<file path="src/rtl/mmio_fabric.sv">
// mmio_fabric: decodes CPU accesses in the MMIO window onto one of CHANNELS
// peripheral channels, stalls the CPU until the selected device acknowledges,
// aborts stalled accesses after TIMEOUT cycles and keeps a sticky bus-error flag.
module mmio_fabric #(
   parameter int          CHANNELS  = 4,
   parameter int          OFFSET_W  = 4,
   parameter logic [31:0] MMIO_BASE = 32'hFFFF_FC00,
   parameter int          TIMEOUT   = 16,
   parameter logic [31:0] ERR_DATA  = 32'hDEAD_BEEF
) (
   input  logic                     iCpuClock,
   input  logic                     iCpuReset,
   input  logic                     iReq,
   input  logic                     iWrite,
   input  logic [31:0]              iAddr,
   input  logic [31:0]              iWData,
   output logic [31:0]              oRData,
   output logic                     oDone,
   output logic                     oStall,
   output logic [CHANNELS-1:0]      oDevSel,
   output logic                     oDevWrite,
   output logic [OFFSET_W-1:0]      oDevAddr,
   output logic [31:0]              oDevWData,
   input  logic [CHANNELS*32-1:0]   iDevRData,
   input  logic [CHANNELS-1:0]      iDevAck,
   output logic                     oBusError,
   output logic [4:0]               oErrChannel,
   input  logic                     iErrClear
);

   // Channel-number width and the lowest address bit of the window compare.
   localparam int CB = (CHANNELS > 1) ? $clog2(CHANNELS) : 0;
   localparam int LO = OFFSET_W + 2 + CB;

   typedef enum logic [1:0] {
      IDLE   = 2'd0,
      ACCESS = 2'd1,
      DONE   = 2'd2
   } state_t;

   state_t              state;
   state_t              nextState;

   logic                inWindow;
   logic                mapped;
   logic [4:0]          reqCh;
   logic [OFFSET_W-1:0] reqOff;
   logic                unusedByteBits;

   logic [4:0]          latchCh;
   logic [7:0]          waitCount;
   logic [7:0]          waitCountNext;

   logic                latchReq;
   logic                captureData;
   logic [31:0]         newRData;
   logic                setErr;
   logic [4:0]          errCh;
   logic                selAck;
   logic [31:0]         selRData;

   // Byte-lane bits play no part in word-addressed peripherals.
   assign unusedByteBits = ^iAddr[1:0];

   // Address decode: window match, channel field and word offset.
   assign inWindow = (iAddr[31:LO] == MMIO_BASE[31:LO]);
   assign reqOff   = iAddr[OFFSET_W+1:2];

   generate
      if (CB > 0) begin : gChField
         assign reqCh = 5'(iAddr[LO-1:OFFSET_W+2]);
      end else begin : gNoChField
         assign reqCh = 5'd0;
      end
   endgenerate

   assign mapped = inWindow && (reqCh < 5'(CHANNELS));

   // Handshake status as seen by the CPU.
   assign oDone  = (state == DONE);
   assign oStall = iReq && !oDone;

   // Pick out the latched channel's ack and read data; other channels are ignored.
   always_comb begin
      selAck   = 1'b0;
      selRData = '0;
      for (int k = 0; k < CHANNELS; k++) begin
         if (latchCh == 5'(k)) begin
            selAck   = iDevAck[k];
            selRData = iDevRData[k*32 +: 32];
         end
      end
   end

   // One-hot select is decoded from state so it drops the instant reset hits.
   always_comb begin
      oDevSel = '0;
      for (int k = 0; k < CHANNELS; k++) begin
         oDevSel[k] = (state == ACCESS) && (latchCh == 5'(k));
      end
   end

   // Next-state logic and the per-transition side effects.
   always_comb begin
      nextState     = state;
      waitCountNext = waitCount;
      latchReq      = 1'b0;
      captureData   = 1'b0;
      newRData      = '0;
      setErr        = 1'b0;
      errCh         = 5'd0;
      case (state)
         IDLE: begin
            if (iReq) begin
               if (mapped) begin
                  latchReq      = 1'b1;
                  waitCountNext = 8'd0;
                  nextState     = ACCESS;
               end else begin
                  captureData = 1'b1;
                  newRData    = ERR_DATA;
                  setErr      = 1'b1;
                  errCh       = 5'h1F;
                  nextState   = DONE;
               end
            end
         end
         ACCESS: begin
            if (selAck) begin
               captureData = 1'b1;
               newRData    = oDevWrite ? 32'd0 : selRData;
               nextState   = DONE;
            end else if (waitCount == 8'(TIMEOUT - 1)) begin
               captureData = 1'b1;
               newRData    = ERR_DATA;
               setErr      = 1'b1;
               errCh       = latchCh;
               nextState   = DONE;
            end else if (waitCount != 8'hFF) begin
               waitCountNext = waitCount + 8'd1;
            end
         end
         DONE: begin
            nextState = IDLE;
         end
         default: begin
            nextState = IDLE;
         end
      endcase
   end

   // State register.
   always_ff @(posedge iCpuClock or negedge iCpuReset) begin
      if (!iCpuReset) begin
         state <= IDLE;
      end else begin
         state <= nextState;
      end
   end

   // Latch the decoded request fields that are presented to the device.
   always_ff @(posedge iCpuClock or negedge iCpuReset) begin
      if (!iCpuReset) begin
         latchCh   <= 5'd0;
         oDevAddr  <= '0;
         oDevWrite <= 1'b0;
         oDevWData <= '0;
      end else if (latchReq) begin
         latchCh   <= reqCh;
         oDevAddr  <= reqOff;
         oDevWrite <= iWrite;
         oDevWData <= iWData;
      end
   end

   // Wait counter for the timeout watchdog.
   always_ff @(posedge iCpuClock or negedge iCpuReset) begin
      if (!iCpuReset) begin
         waitCount <= 8'd0;
      end else begin
         waitCount <= waitCountNext;
      end
   end

   // Read data only changes on entry to DONE so it is stable for the CPU.
   always_ff @(posedge iCpuClock or negedge iCpuReset) begin
      if (!iCpuReset) begin
         oRData <= '0;
      end else if (captureData) begin
         oRData <= newRData;
      end
   end

   // Sticky error flag: a new error beats a simultaneous clear.
   always_ff @(posedge iCpuClock or negedge iCpuReset) begin
      if (!iCpuReset) begin
         oBusError   <= 1'b0;
         oErrChannel <= 5'd0;
      end else if (setErr) begin
         oBusError   <= 1'b1;
         oErrChannel <= errCh;
      end else if (iErrClear) begin
         oBusError   <= 1'b0;
      end
   end

endmodule
</file>
<file path="config.mk">
export PLATFORM = ihp-sg13g2
export DESIGN_NAME = mmio_fabric
export DESIGN_NICKNAME = d
export VERILOG_FILES = /design/src/rtl/mmio_fabric.sv
export SDC_FILE = /design/constraint.sdc
export NUM_CORES = 1
export LEC_CHECK = 0
export BUFFER_PORTS_ARGS = -buffer_cell sg13g2_buf_4
export CAP_MARGIN = 25
export CORE_MARGIN = 24
export CORE_UTILIZATION = 46
export CTS_CLUSTER_DIAMETER = 30
export DETAILED_ROUTE_END_ITERATION = 8
export PLACE_DENSITY = 0.8
export SYNTH_ARGS = -nofsm -noshare
export SYNTH_HDL_FRONTEND = slang
export SYNTH_SLANG_ARGS = --single-unit
export TNS_END_PERCENT = 5
</file>
<file path="constraint.sdc">
create_clock -name iCpuClock -period 1.85 [get_ports iCpuClock]
set_input_delay 0.37 -clock iCpuClock [delete_from_list [all_inputs] [get_ports iCpuClock]]
set_output_delay 0.37 -clock iCpuClock [all_outputs]
set_load 0.02 [all_outputs]
</file>
# Yosys cells after proc, flatten, opt, wreduce, memory -nomap -nowiden
# Cells that the tools add are included.
# totals
reg_bits	87
in_bits	201
out_inout_bits	81
elab_cells	80
# classes
n_addsub	1
magnitude_cmp	1
n_eq_ne	14
muxes	42
reduce_logical	13
# ops
operator	count
$mux W32	9
$pmux W32 S2	1
$mux W8	5
$eq A24 B24 Y1 const B	1
$pmux W8 S2	1
$mux W1	14
$mux W2	6
$mux W5	2
$pmux W5 S2	1
$add A8 B1 Y8 const B	1
$eq A8 B4 Y1 const B	1
$ne A2 B2 Y1 const B	4
$ne A8 B8 Y1 const B	1
$eq A2 B2 Y1 const B	3
$logic_and A1 B1 Y1	6
$reduce_and A6 Y1	1
$logic_not A5 Y1	1
$eq A2 B1 Y1 const B	2
$pmux W1 S2	2
$pmux W2 S2	1
$reduce_bool A2 Y1	2
$lt A2 B3 Y1 const B	1
$ne A3 B2 Y1 const B	1
$logic_not A2 Y1	1
other kinds (3)	3

# Depth between registers and ports, before layout
# Gate-level depths: netlist of run 1.
# logic_depth
ltp_word	8
ltp_mapped	9
depth_no_buf	6

# Worst setup path after synthesis of run 1
# No wires, ideal clock.
# synth_path
kind	input -> register
from	input iAddr[18]
to	register latchCh[1]
setup_time_ns	0.120
t_arrival_ns	1.214
setup_slack_ns	0.516
cell_stages	8
n_path_buf	3
path_cell_list	nand4_1 nor4_2 nand3_1 buf_4 nand2b_2 buf_8 buf_16 mux2_1
# synth_via
elab_chain_len	5
# synth_rtl
element	line	rtl
start, declared	15	input logic [31:0] iAddr,
$eq A24 B24 Y1	66	assign inWindow = (iAddr[31:LO] == MMIO_BASE[31:LO]);
$logic_and A1 B1 Y1	77	assign mapped = inWindow && (reqCh < 5'(CHANNELS));
$mux W1	115	if (mapped) begin
$mux W1	114	if (iReq) begin
$mux W1	112	case (state)
end signal, assigned	169	latchCh <= reqCh;
end, declared	50	logic [4:0] latchCh;
# No other way between the ends.
# A chain may end at the register's enable or synchronous reset.

# Worst setup path in the final report of run 1
# layout_path
from	register latchCh[0]
to	register oRData[5]
# layout_via
elab_chain_len	8
word_cells_on_any_way	17
# layout_rtl
element	line	rtl
$logic_not A5 Y1	88	if (latchCh == 5'(k)) begin
$mux W32 (4 in series)	88	
$mux W32	131	newRData = oDevWrite ? 32'd0 : selRData;
$mux W32	129	if (selAck) begin
$pmux W32 S2	112	
end signal, assigned	190	oRData <= newRData;
end, declared	17	output logic [31:0] oRData,
# Parallel ways exist; a longest one is shown, timed or not.

==> results by group, run 1 <==
Status
  – Outcome: finished with violations
  – Violations in the final reports: max-fanout violations

Synthesis
  – Number of distinct library cells after synthesis: 35
  – Dominant cell type by area after synthesis: sg13g2_dfrbpq_1
  – Biggest area contributors in the synthesized netlist: sg13g2_dfrbpq_1 (49%), sg13g2_mux4_1 (14%), sg13g2_mux2_1 (8.7%)
  – Flip-flop and latch count after synthesis: 85
  – Area of the mapped netlist: 8580 um2
  – Main synth FF type: sg13g2_dfrbpq_1
  – Synth warn: 1
  – Fraction of post-synthesis cell area in the top cell type by area: 48.6%
  – Cells after Synth: 385
  – Library cell with the highest instance count after synthesis: sg13g2_dfrbpq_1
  – Commonest cells post-synth: sg13g2_dfrbpq_1 (85), sg13g2_mux2_1 (41), sg13g2_nor2_1 (35)
  – Post-synthesis area per instance: 22.3 um2
  – Share of the yosys chip area belonging to registers: 48.6%
  – Net count after synthesis: 586

Critical path
  – CP required: 2.05 ns
  – Max FO, Critical Path: 8
  – Register-to-register path setup slack: 0.34 ns
  – Launch point of the critical path: latchCh[0]
  – Critical Path Slowest Stage Cell: sg13g2_buf_1
  – Arrival time of data at the critical path endpoint: 1.72 ns
  – R2r worst-path depth: 5
  – Worst setup path class: flip-flop to flip-flop
  – End point of the critical path: oRData[5]
  – Cell breakdown of the critical path: buf_2 > buf_1 > mux4_1 > a21oi_1 > o21ai_1
  – Reg-to-reg critical path endpoint: oRData[5]
  – RR Startpoint: latchCh[0]
  – Delay of the slowest cell on the worst path: 0.35 ns
  – Startpoint Class: flip-flop
  – Crit end category: flip-flop

Routing
  – 1st-iter DRT viols: 238
  – First drt pass iteration count: 4
  – Total number of vias: 4201
  – Avg WL per Cell: 35.9 um
  – Number of remaining DRC errors: 0
  – DR vias/cell: 5.87
  – Post-detailed-route count of antenna-violating nets: 0
  – DRT Wirelength: 25700 um

Floorplanning
  – Die span in x: 185 um
  – Placement row count: 35
  – Area of the die: 34100 um2
  – Area inside the core boundary: 18000 um2
  – Die extent in y: 185 um
  – Initial standard-cell utilization of the core: 47.6%
  – Top Ports: 282
  – Inserted tap cell count: 0

STA
  – Setup slack after layout: 0.339 ns
  – Max Clk Rate: 0.662 GHz
  – Number of max-fanout violations in the final report: 1
  – Final Cycle Share: 81.7%
  – Post-Route Setup TNS: 0 ns
  – Setup repair after global routing missed its margin: no
  – Total count of max-transition violations in the final report: 0
  – Final Hold Fails: 0
  – Layout Skew: 0.00518 ns
  – Measured slew at the worst slew-check pin: 0.385 ns
  – Normalized max-slew margin: 84.6%
  – Post-layout min period: 1.51 ns
  – Final-report setup violation count: 0

Clock tree
  – Clk Latency, worst-skew pair: 0.33 ns
  – Clk buf depth: 2
  – Maximum level of the CTS H-tree: 4
  – Count of hold buffers inserted by post-cts repair: 0
  – Clock tree from TritonCTS: done
  – Post-cts resize count: 0
  – Number of buffers added by the clock tree synthesis step: 17
  – Number of clock sinks: 85
  – Clock transition time at the flip-flop clock pins of the worst setup and hold paths: 0.04 ns
  – Post-CTS setup buffer count: 0
  – Cell chosen for the clock root: sg13g2_buf_4

Pwr
  – Switching power summed over all nets: 0.000587 W
  – Internal power: 0.00333 W
  – Share of power burned in the clock network: 29.1%
  – Part of the total power dissipated in sequential elements: 61.5%
  – Worst vdd rail ir drop: 5.10 mV
  – Net Sw Frac: 15.0%
  – Leakage power of the design: 455 nW
  – Power per Cell Area: 305 nW/um2
  – Combinational power share: 9.3%
  – Post-layout power: 0.00392 W

Place
  – Final GP Congestion: 0.639
  – Placement Setup Slack: 0.186 ns
  – Count of input and output buffers: 279
  – Detailed-placement wirelength estimate: 22500 um

Run
  – Max Cap Violations: 0

GRT
  – GR Metal2 Demand/Resource: 25.7%
  – Overall track demand over capacity in global routing: 9.93%
  – Antenna violations before repair: 0
  – First-pass GRT wire length: 36400 um
  – Metal4 track utilization from global routing: 0.132%
  – Most congested layer reported by global routing: Metal2
  – Via count of the first global-routing pass: 4460
  – Maximum number of pins on one net before global-route repair: 17
  – GR Util Metal3: 15.1%
  – Remaining Overflow, GRT: 0

Cells and area
  – Count of filler cells inserted in the layout: 748
  – Number of nets in the layout: 908
  – Layout overhead on the synthesized area: 50.2%
  – Final core utilization: 71.4%
  – Diodes inserted: 0
  – Proportion of layout cells with a drive suffix above 1: 44.3%

Min path
  – Hold Path Origin: iWData[9]
  – Type of the tightest min-delay check: input port to flip-flop
registers in the layout (all words and copies together), names as in the netlist:
| signal | count |
|---|---|
| state | 2 |
| oErrChannel | 3 |
| oRData | 32 |
| latchCh | 2 |
| oDevWrite | 1 |
| waitCount | 8 |
| oBusError | 1 |
| oDevAddr | 4 |
| oDevWData | 32 |
metal layers:
layer	wire (um)	share of wire [%]
Metal5	0	0
Metal3	11200	44
Metal2	13700	53
Metal4	824	3.2
kinds of logic (layout without fill, tap and decap cells):
logic type / count (synthesis) / count (layout) / synth area share, %
multiplexers: 74 / 74 / 23.1
AO/OA/AOI/OAI: 73 / 73 / 8.31
buffers and inverters: 42 / 373 / 7.91
flip-flops: 85 / 85 / 48.6
AND/OR/NAND/NOR: 111 / 111 / 12.1
worst max-delay path: cells and delay by family, from the launching register on:
family                 cells  cell delay [ns]
AO/OA/AOI/OAI              2             0.18
multiplexers               1             0.33
flip-flops                 1             0.30
buffers and inverters      2             0.56
worst min-delay path by stage:
stage | to | slack [ns] | depth (start not counted)
floorplan | waitCount[5] | 0.32 | 2
global placement | oRData[22] | 0.30 | 1
detailed placement | oRData[22] | 0.31 | 1
CTS | oDevWData[10] | 0.21 | 2
global route | oDevWData[0] | 0.20 | 2
finish | oDevWData[9] | 0.23 | 2
power groups by stage:
| stage | logic (W) | registers, W | clock network (W) |
|---|---|---|---|
| 6_report | 0.000365 | 0.00241 | 0.00114 |
| 4_1_cts | 0.000366 | 0.00241 | 0.00117 |
| 3_3_place_gp | 0.000354 | 0.00244 | 0 |
| 2_1_floorplan | 0.0000970 | 0.00244 | 0 |
| 3_5_place_dp | 0.000364 | 0.00244 | 0 |
| 5_1_grt | 0.000387 | 0.00241 | 0.00122 |
area by class of cell:
class                   count  area (um2)  area share [%]
clock buffers              17         392            3.04
clock inverters            11        59.9           0.465
inverters                   8        43.5           0.338
multi-input cells         258        3730            29.0
flip-flops and latches     85        4160            32.3
repair buffers            337        4490            34.8
cells in the final DEF (no fill, tap or decap), drive strengths merged, types with 2 or more instances in the layout:
master  instances
buf           354
dfrbpq         85
mux2           42
nor2           39
mux4           32
o21ai          32
a21oi          27
inv            19
nor2b          15
nand3          10
a21o            9
nand2           9
nand2b          9
nor3            8
nand4           7
a22oi           4
nor4            4
and2            4
nand3b          3
or2             2
stage by stage:
step                      hold slack, ns  cell area, um2  instances
after global routing               0.200           12900        716
final                              0.231           12900        716
after global placement             0.301           12400        688
after floorplan                    0.317            8580        385
after detailed placement           0.307           12400        688
after CTS                          0.214           12900        716
Note: power is estimated with default switching activity, not from simulation.
==> run 2, diff against run 1 <==
ABC_AREA = 1   (was unset)
CORE_UTILIZATION = 42   (was 46)
PLACE_DENSITY = 0.78   (was 0.8)
clock period = 1.2 ns   (was 1.85 ns; I/O delays follow)
==> run 2 against run 1 <==
Effect of this change: the flow finishes with violations (max-fanout violations, negative setup slack); total power rose by 67%; critical path type unchanged; first-iteration DRC count fell by 3.4%; clock-buffer cell count did not move; critical path depth rose by 7.
==> results by group, run 2 <==
STA
  – Normalized max-slew margin: 90.6%
  – Total count of max-transition violations in the final report: 0
  – Measured slew at the worst slew-check pin: 0.235 ns
  – Post-Route Setup TNS: -0.241 ns
  – Final-report setup violation count: 17
  – Setup slack after layout: -0.0421 ns
  – Max Clk Rate: 0.805 GHz
  – Layout Skew: 0.00504 ns
  – Final Cycle Share: 104%
  – Final hold slack: 0.105 ns
  – Number of max-fanout violations in the final report: 1
  – Final Hold Fails: 0
  – Setup repair after global routing missed its margin: yes
  – Post-layout min period: 1.24 ns

Clock tree
  – Count of hold buffers inserted by post-cts repair: 0
  – Maximum level of the CTS H-tree: 4
  – Number of buffers added by the clock tree synthesis step: 17
  – Clock tree from TritonCTS: done
  – Clock transition time at the flip-flop clock pins of the worst setup and hold paths: 0.04 ns
  – Cell chosen for the clock root: sg13g2_buf_4
  – Clk buf depth: 2
  – Number of clock sinks: 85
  – Clk Latency, worst-skew pair: 0.33 ns

Critical path
  – Max FO, Critical Path: 5
  – Crit end category: flip-flop
  – Delay of the slowest cell on the worst path: 0.22 ns
  – Crit path buffers/inverters: 4
  – Arrival time of data at the critical path endpoint: 1.45 ns
  – Startpoint Class: flip-flop
  – Cell breakdown of the critical path: inv_4 > nor2_2 > nand2_2 > o21ai_1 > buf_1 > nor3_2 > nand2b_2 > nand2_2 > buf_8 > buf_1 > a21oi_2 > nand2_1
  – CP required: 1.41 ns
  – Worst setup path class: flip-flop to flip-flop
  – Critical Path Slowest Stage Cell: sg13g2_dfrbpq_2
  – Cell family contributing the most delay on the critical path: simple AND/OR/NAND/NOR gates

Synthesis
  – Library cell with the highest instance count after synthesis: sg13g2_nand2_1
  – Main synth FF type: sg13g2_dfrbpq_1
  – Synth warn: 1
  – Fraction of post-synthesis cell area in the top cell type by area: 52.3%
  – Cells after Synth: 476
  – Dominant cell type by area after synthesis: sg13g2_dfrbpq_1
  – Area of the mapped netlist: 7960 um2
  – Biggest area contributors in the synthesized netlist: sg13g2_dfrbpq_1 (52%), sg13g2_nand2_1 (11%), sg13g2_a22oi_1 (8.7%)
  – Share of the yosys chip area belonging to registers: 52.3%
  – Number of distinct library cells after synthesis: 26
  – Flip-flop and latch count after synthesis: 85
  – Net count after synthesis: 677
  – Commonest cells post-synth: sg13g2_nand2_1 (126), sg13g2_dfrbpq_1 (85), sg13g2_a22oi_1 (64)
  – Post-synthesis area per instance: 16.7 um2

Routing
  – Number of remaining DRC errors: 0
  – Total number of vias: 4742
  – Post-detailed-route count of antenna-violating nets: 0
  – Metal2 routed wirelength after detailed routing: 14400 um
  – Avg WL per Cell: 30.8 um
  – First drt pass iteration count: 4
  – DRT Wirelength: 26000 um
  – Total Metal4 wirelength after detailed routing: 713 um
  – 1st-iter DRT viols: 230
  – Routed wl Metal3: 11000 um
  – DR vias/cell: 5.61

GRT
  – Antenna violations before repair: 0
  – Maximum number of pins on one net before global-route repair: 17
  – Overall track demand over capacity in global routing: 9.75%
  – First-pass GRT wire length: 36800 um
  – Via count of the first global-routing pass: 4946
  – Remaining Overflow, GRT: 0

Status
  – Violations in the final reports: max-fanout violations, negative setup slack
  – Outcome: finished with violations

Floorplanning
  – Inserted tap cell count: 0
  – Area inside the core boundary: 18200 um2
  – Initial standard-cell utilization of the core: 43.8%
  – Placement row count: 35
  – Die span in x: 186 um
  – Die extent in y: 186 um
  – Top Ports: 282
  – Area of the die: 34500 um2

Place
  – Detailed-placement wirelength estimate: 22300 um
  – Count of input and output buffers: 279
  – Final GP Congestion: 0.598

Cells and area
  – Area occupied by multi-input gates: 3340 um2
  – Layout overhead on the synthesized area: 65.9%
  – Diodes inserted: 0
  – Register Area: 4170 um2
  – Count of filler cells inserted in the layout: 791
  – Most frequent cells in the layout: sg13g2_buf_4 (292), sg13g2_nand2_1 (119), sg13g2_dfrbpq_1 (80)
  – Leading cell type in the layout, fill and taps excluded: sg13g2_buf_4
  – Number of nets in the layout: 1038
  – Final core utilization: 72.8%
  – Registers with the most flip-flops: oDevWData (32), oRData (32), waitCount (8)
  – Proportion of layout cells with a drive suffix above 1: 44.3%

Pwr
  – Worst vdd rail ir drop: 15.1 mV
  – Power per Cell Area: 494 nW/um2
  – Leakage power of the design: 446 nW

Min path
  – Type of the tightest min-delay check: input port to flip-flop

Run
  – Max Cap Violations: 0
==> run 2: cell types whose count changed after synthesis, sizes merged, moves of 7 or more <==
cell	delta
a21o	-9
a22oi	+60
inv	+19
mux4	-32
nand2	+124
nand2b	-7
nor2	-9
nor2b	-13
o21ai	-19
==> run 2: cell type report <==
class	count	area share, %
Sequential cell	85	31.6
Inverter	27	1.35
Clock buffer	17	2.97
Timing Repair Buffer	372	38.4
Multi-Input combinational cell	334	25.3
Clock inverter	11	0.453
==> run 2: layer usage <==
metal   up-vias  part of all wire [%]  track usage, %
Metal4        0                   2.7           0.275
Metal5        -                     0               0
Metal2     2190                    55            25.1
Metal1     2438                     -               -
Metal3      114                    42            14.8
==> run 2: cells by family (layout without fill, tap and decap cells) <==
logic type / count (synthesis) / after routing / share of synthesized area, %
buf+inv: 57 / 427 / 6.70
simple gates: 193 / 193 / 19.2
mux: 38 / 38 / 8.66
flops: 85 / 85 / 52.3
compound gates: 103 / 103 / 13.2
==> run 2: what timing repair did <==
item                       in CTS  in global routing
pin swaps                       2                  8
setup endpoints to repair      36                 47
gates resized for setup        20                 22
setup buffers                   3                 13
==> run 2: worst paths after layout <==
kind	start	slack, ns	cells after the start	endpoint
worst max-delay path	latchCh[0]	-0.04	12	oRData[5]
worst min-delay path	iWData[23]	0.10	2	oDevWData[23]
max in group asynchronous	iCpuReset	0.65	3	oDevWData[17]
min in group asynchronous	iCpuReset	0.12	1	oDevWData[6]
worst min register to register	oRData[25]	0.30	2	oRData[25]
worst max register to register	latchCh[0]	-0.04	12	oRData[5]
==> run 2: through the flow <==
stage / instance area (um2) / worst slack [ns] / std cells / total power [W]
2_1_floorplan: 7960 / 0.0871 / 476 / 0.00416
3_3_place_gp: 12500 / -0.0710 / 802 / 0.00474
3_5_place_dp: 12500 / -0.143 / 802 / 0.00476
4_1_cts: 13000 / -0.00966 / 833 / 0.00655
5_1_grt: 13200 / -0.112 / 846 / 0.00674
6_report: 13200 / -0.0421 / 846 / 0.00653
==> run 2: power by group <==
part,switching (W),internal (W)
sequential,0.0000365,0.00389
combinational,0.000306,0.000496
clock,0.000771,0.00103
==> run 3, diff against run 2 <==
--- a/config.mk
+++ b/config.mk
@@ -10,8 +10,8 @@
 export CAP_MARGIN = 25
 export CORE_MARGIN = 24
-export CORE_UTILIZATION = 42
+export CORE_UTILIZATION = 25
 export CTS_CLUSTER_DIAMETER = 30
 export DETAILED_ROUTE_END_ITERATION = 8
-export PLACE_DENSITY = 0.78
+export PLACE_DENSITY = 0.5
 export SYNTH_ARGS = -nofsm -noshare
 export SYNTH_HDL_FRONTEND = slang
==> constraint.sdc (replaced) <==
create_clock -name iCpuClock -period 1.2 [get_ports iCpuClock]
set_input_delay 0.24 -clock iCpuClock [delete_from_list [all_inputs] [get_ports iCpuClock]]
set_output_delay 0.24 -clock iCpuClock [all_outputs]
set_load 0.05 [all_outputs]
==> run 3 against run 2 <==
Effect of this change: the flow still finishes with violations (max-fanout violations, negative setup slack); first-iteration DRC count shrank 31%; cell area grew 3.8%; hold slack gained 0.024 ns; flip-flop and latch count is the same; setup slack gained 0.023 ns; register-to-register slack gained 0.06 ns; largest cell class unchanged; largest power group unchanged.
==> results by group, run 3 (same netlist as run 2, synthesis figures left out) <==
Pwr
  – Combinational power share: 11.8%
  – Net Sw Frac: 17.8%
  – Share of power burned in the clock network: 37.9%
  – Switching power summed over all nets: 0.00139 W
  – Worst vdd rail ir drop: 30.7 mV
  – Leakage power of the design: 1210 nW
  – Post-layout power: 0.00782 W
  – Part of the total power dissipated in sequential elements: 50.3%
  – Internal power: 0.00642 W
  – Power per Cell Area: 570 nW/um2

Status
  – Outcome: finished with violations
  – Violations in the final reports: max-fanout violations, negative setup slack

GRT
  – First-pass GRT wire length: 39800 um
  – Antenna violations before repair: 0
  – Overall track demand over capacity in global routing: 7.15%
  – Remaining Overflow, GRT: 0
  – Maximum number of pins on one net before global-route repair: 17
  – Via count of the first global-routing pass: 4987

Floorplanning
  – Die span in x: 226 um
  – Top Ports: 282
  – Initial standard-cell utilization of the core: 25.7%
  – Area inside the core boundary: 31000 um2
  – Die extent in y: 226 um
  – Area of the die: 51300 um2
  – Placement row count: 46
  – Inserted tap cell count: 0

Clock tree
  – Number of buffers added by the clock tree synthesis step: 17
  – Maximum level of the CTS H-tree: 4
  – Clock transition time at the flip-flop clock pins of the worst setup and hold paths: 0.03 ns
  – Clock tree from TritonCTS: done
  – Clk Latency, worst-skew pair: 0.30 ns
  – Cell chosen for the clock root: sg13g2_buf_8
  – Clk buf depth: 2
  – Number of clock sinks: 85

STA
  – Normalized max-slew margin: 91.1%
  – Final Hold Fails: 0
  – Setup slack after layout: -0.0196 ns
  – Max Clk Rate: 0.820 GHz
  – Number of max-fanout violations in the final report: 1
  – Post-Route Setup TNS: -0.0196 ns
  – Final-report setup violation count: 1
  – Final Cycle Share: 102%
  – Post-layout min period: 1.22 ns
  – Layout Skew: 0.0111 ns
  – Total count of max-transition violations in the final report: 0
  – Setup repair after global routing missed its margin: yes
  – Measured slew at the worst slew-check pin: 0.223 ns

Critical path
  – Crit end category: output pin
  – Max FO, Critical Path: 3
  – Worst setup path class: flip-flop to output pin
  – CP required: 0.96 ns
  – Register-to-register path setup slack: 0.02 ns
  – Arrival time of data at the critical path endpoint: 0.98 ns
  – Startpoint Class: flip-flop

Routing
  – Total number of vias: 4626
  – Routed wl Metal3: 11600 um
  – Total Metal4 wirelength after detailed routing: 420 um
  – DR vias/cell: 5.42
  – Metal2 routed wirelength after detailed routing: 15800 um
  – Number of remaining DRC errors: 0
  – First drt pass iteration count: 4
  – Post-detailed-route count of antenna-violating nets: 0
  – DRT Wirelength: 27800 um
  – Avg WL per Cell: 32.6 um
  – Top metal layer carrying routed signals: Metal4
  – 1st-iter DRT viols: 158

Place
  – Final GP Congestion: 0.594
  – Count of input and output buffers: 279
  – Detailed-placement wirelength estimate: 24100 um

Cells and area
  – Proportion of layout cells with a drive suffix above 1: 44.7%
  – Most frequent cells in the layout: sg13g2_buf_4 (286), sg13g2_nand2_1 (124), sg13g2_dfrbpq_1 (81)
  – Register Area: 4170 um2
  – Area occupied by multi-input gates: 3300 um2
  – Number of nets in the layout: 1046
  – Diodes inserted: 0
  – Count of filler cells inserted in the layout: 1877
  – Leading cell type in the layout, fill and taps excluded: sg13g2_buf_4
  – Layout overhead on the synthesized area: 72.3%
  – Registers with the most flip-flops: oDevWData (32), oRData (32), waitCount (8)

Min path
  – Type of the tightest min-delay check: input port to flip-flop

Run
  – Max Cap Violations: 0
[run 3: per-stage QoR]
stage               utilization (%)  worst slack [ns]  hold WS [ns]  area, um2  cells
floorplan                         -            0.0498         0.277       7960    476
global placement               40.6            -0.113         0.285      12600    814
detailed placement             40.7            -0.235         0.287      12600    816
CTS                            43.6           -0.0421         0.109      13500    849
global route                   44.3           -0.0895        0.0705      13700    854
finish                         44.3           -0.0196         0.128      13700    854
[run 3: final timing paths]
kind,start,depth (start not counted),to
worst max-delay path,latchCh[0],6,oDevSel[1]
worst min-delay path,iWData[24],2,oDevWData[24]
worst max register to register,latchCh[0],12,oRData[23]
worst min register to register,oRData[30],2,oRData[30]
max in group asynchronous,iCpuReset,4,oDevWData[27]
min in group asynchronous,iCpuReset,2,oDevWData[24]
[run 3: power by group through the flow]
stage / logic [W] / registers [W] / clock network, W
6_report: 0.000921 / 0.00393 / 0.00296
5_1_grt: 0.000983 / 0.00394 / 0.00315
4_1_cts: 0.000919 / 0.00393 / 0.00303
3_5_place_dp: 0.000916 / 0.00397 / 0
3_3_place_gp: 0.000905 / 0.00396 / 0
2_1_floorplan: 0.000154 / 0.00412 / 0
[run 3: worst max-delay path, stage by stage (launching register included)]
cell and delay [ns]:
sg13g2_dfrbpq_2 0.21, sg13g2_inv_4 0.04, sg13g2_nor2_2 0.08, sg13g2_buf_8 0.10
sg13g2_buf_16 0.06, sg13g2_and2_1 0.10, sg13g2_buf_8 0.10
[run 3: layout make-up]
type	instances	share of cell area (%)
repair buffers	380	38.4
clock inverters	11	0.436
inverters	27	1.27
flip-flops and latches	85	30.4
multi-input cells	334	24.0
clock buffers	17	5.46
[run 3: metal layers]
layer	up-vias	global-route usage, %
Metal1	2459	-
Metal5	-	0
Metal4	0	0.0683
Metal2	2111	18.6
Metal3	56	10.8
[run 3: what timing repair did]
item | CTS | global route
setup buffers | 5 | 5
resized for setup | 13 | 30
endpoints found under the setup margin | 16 | 54
hold buffers | 0 | 0
pin swaps | 0 | 6
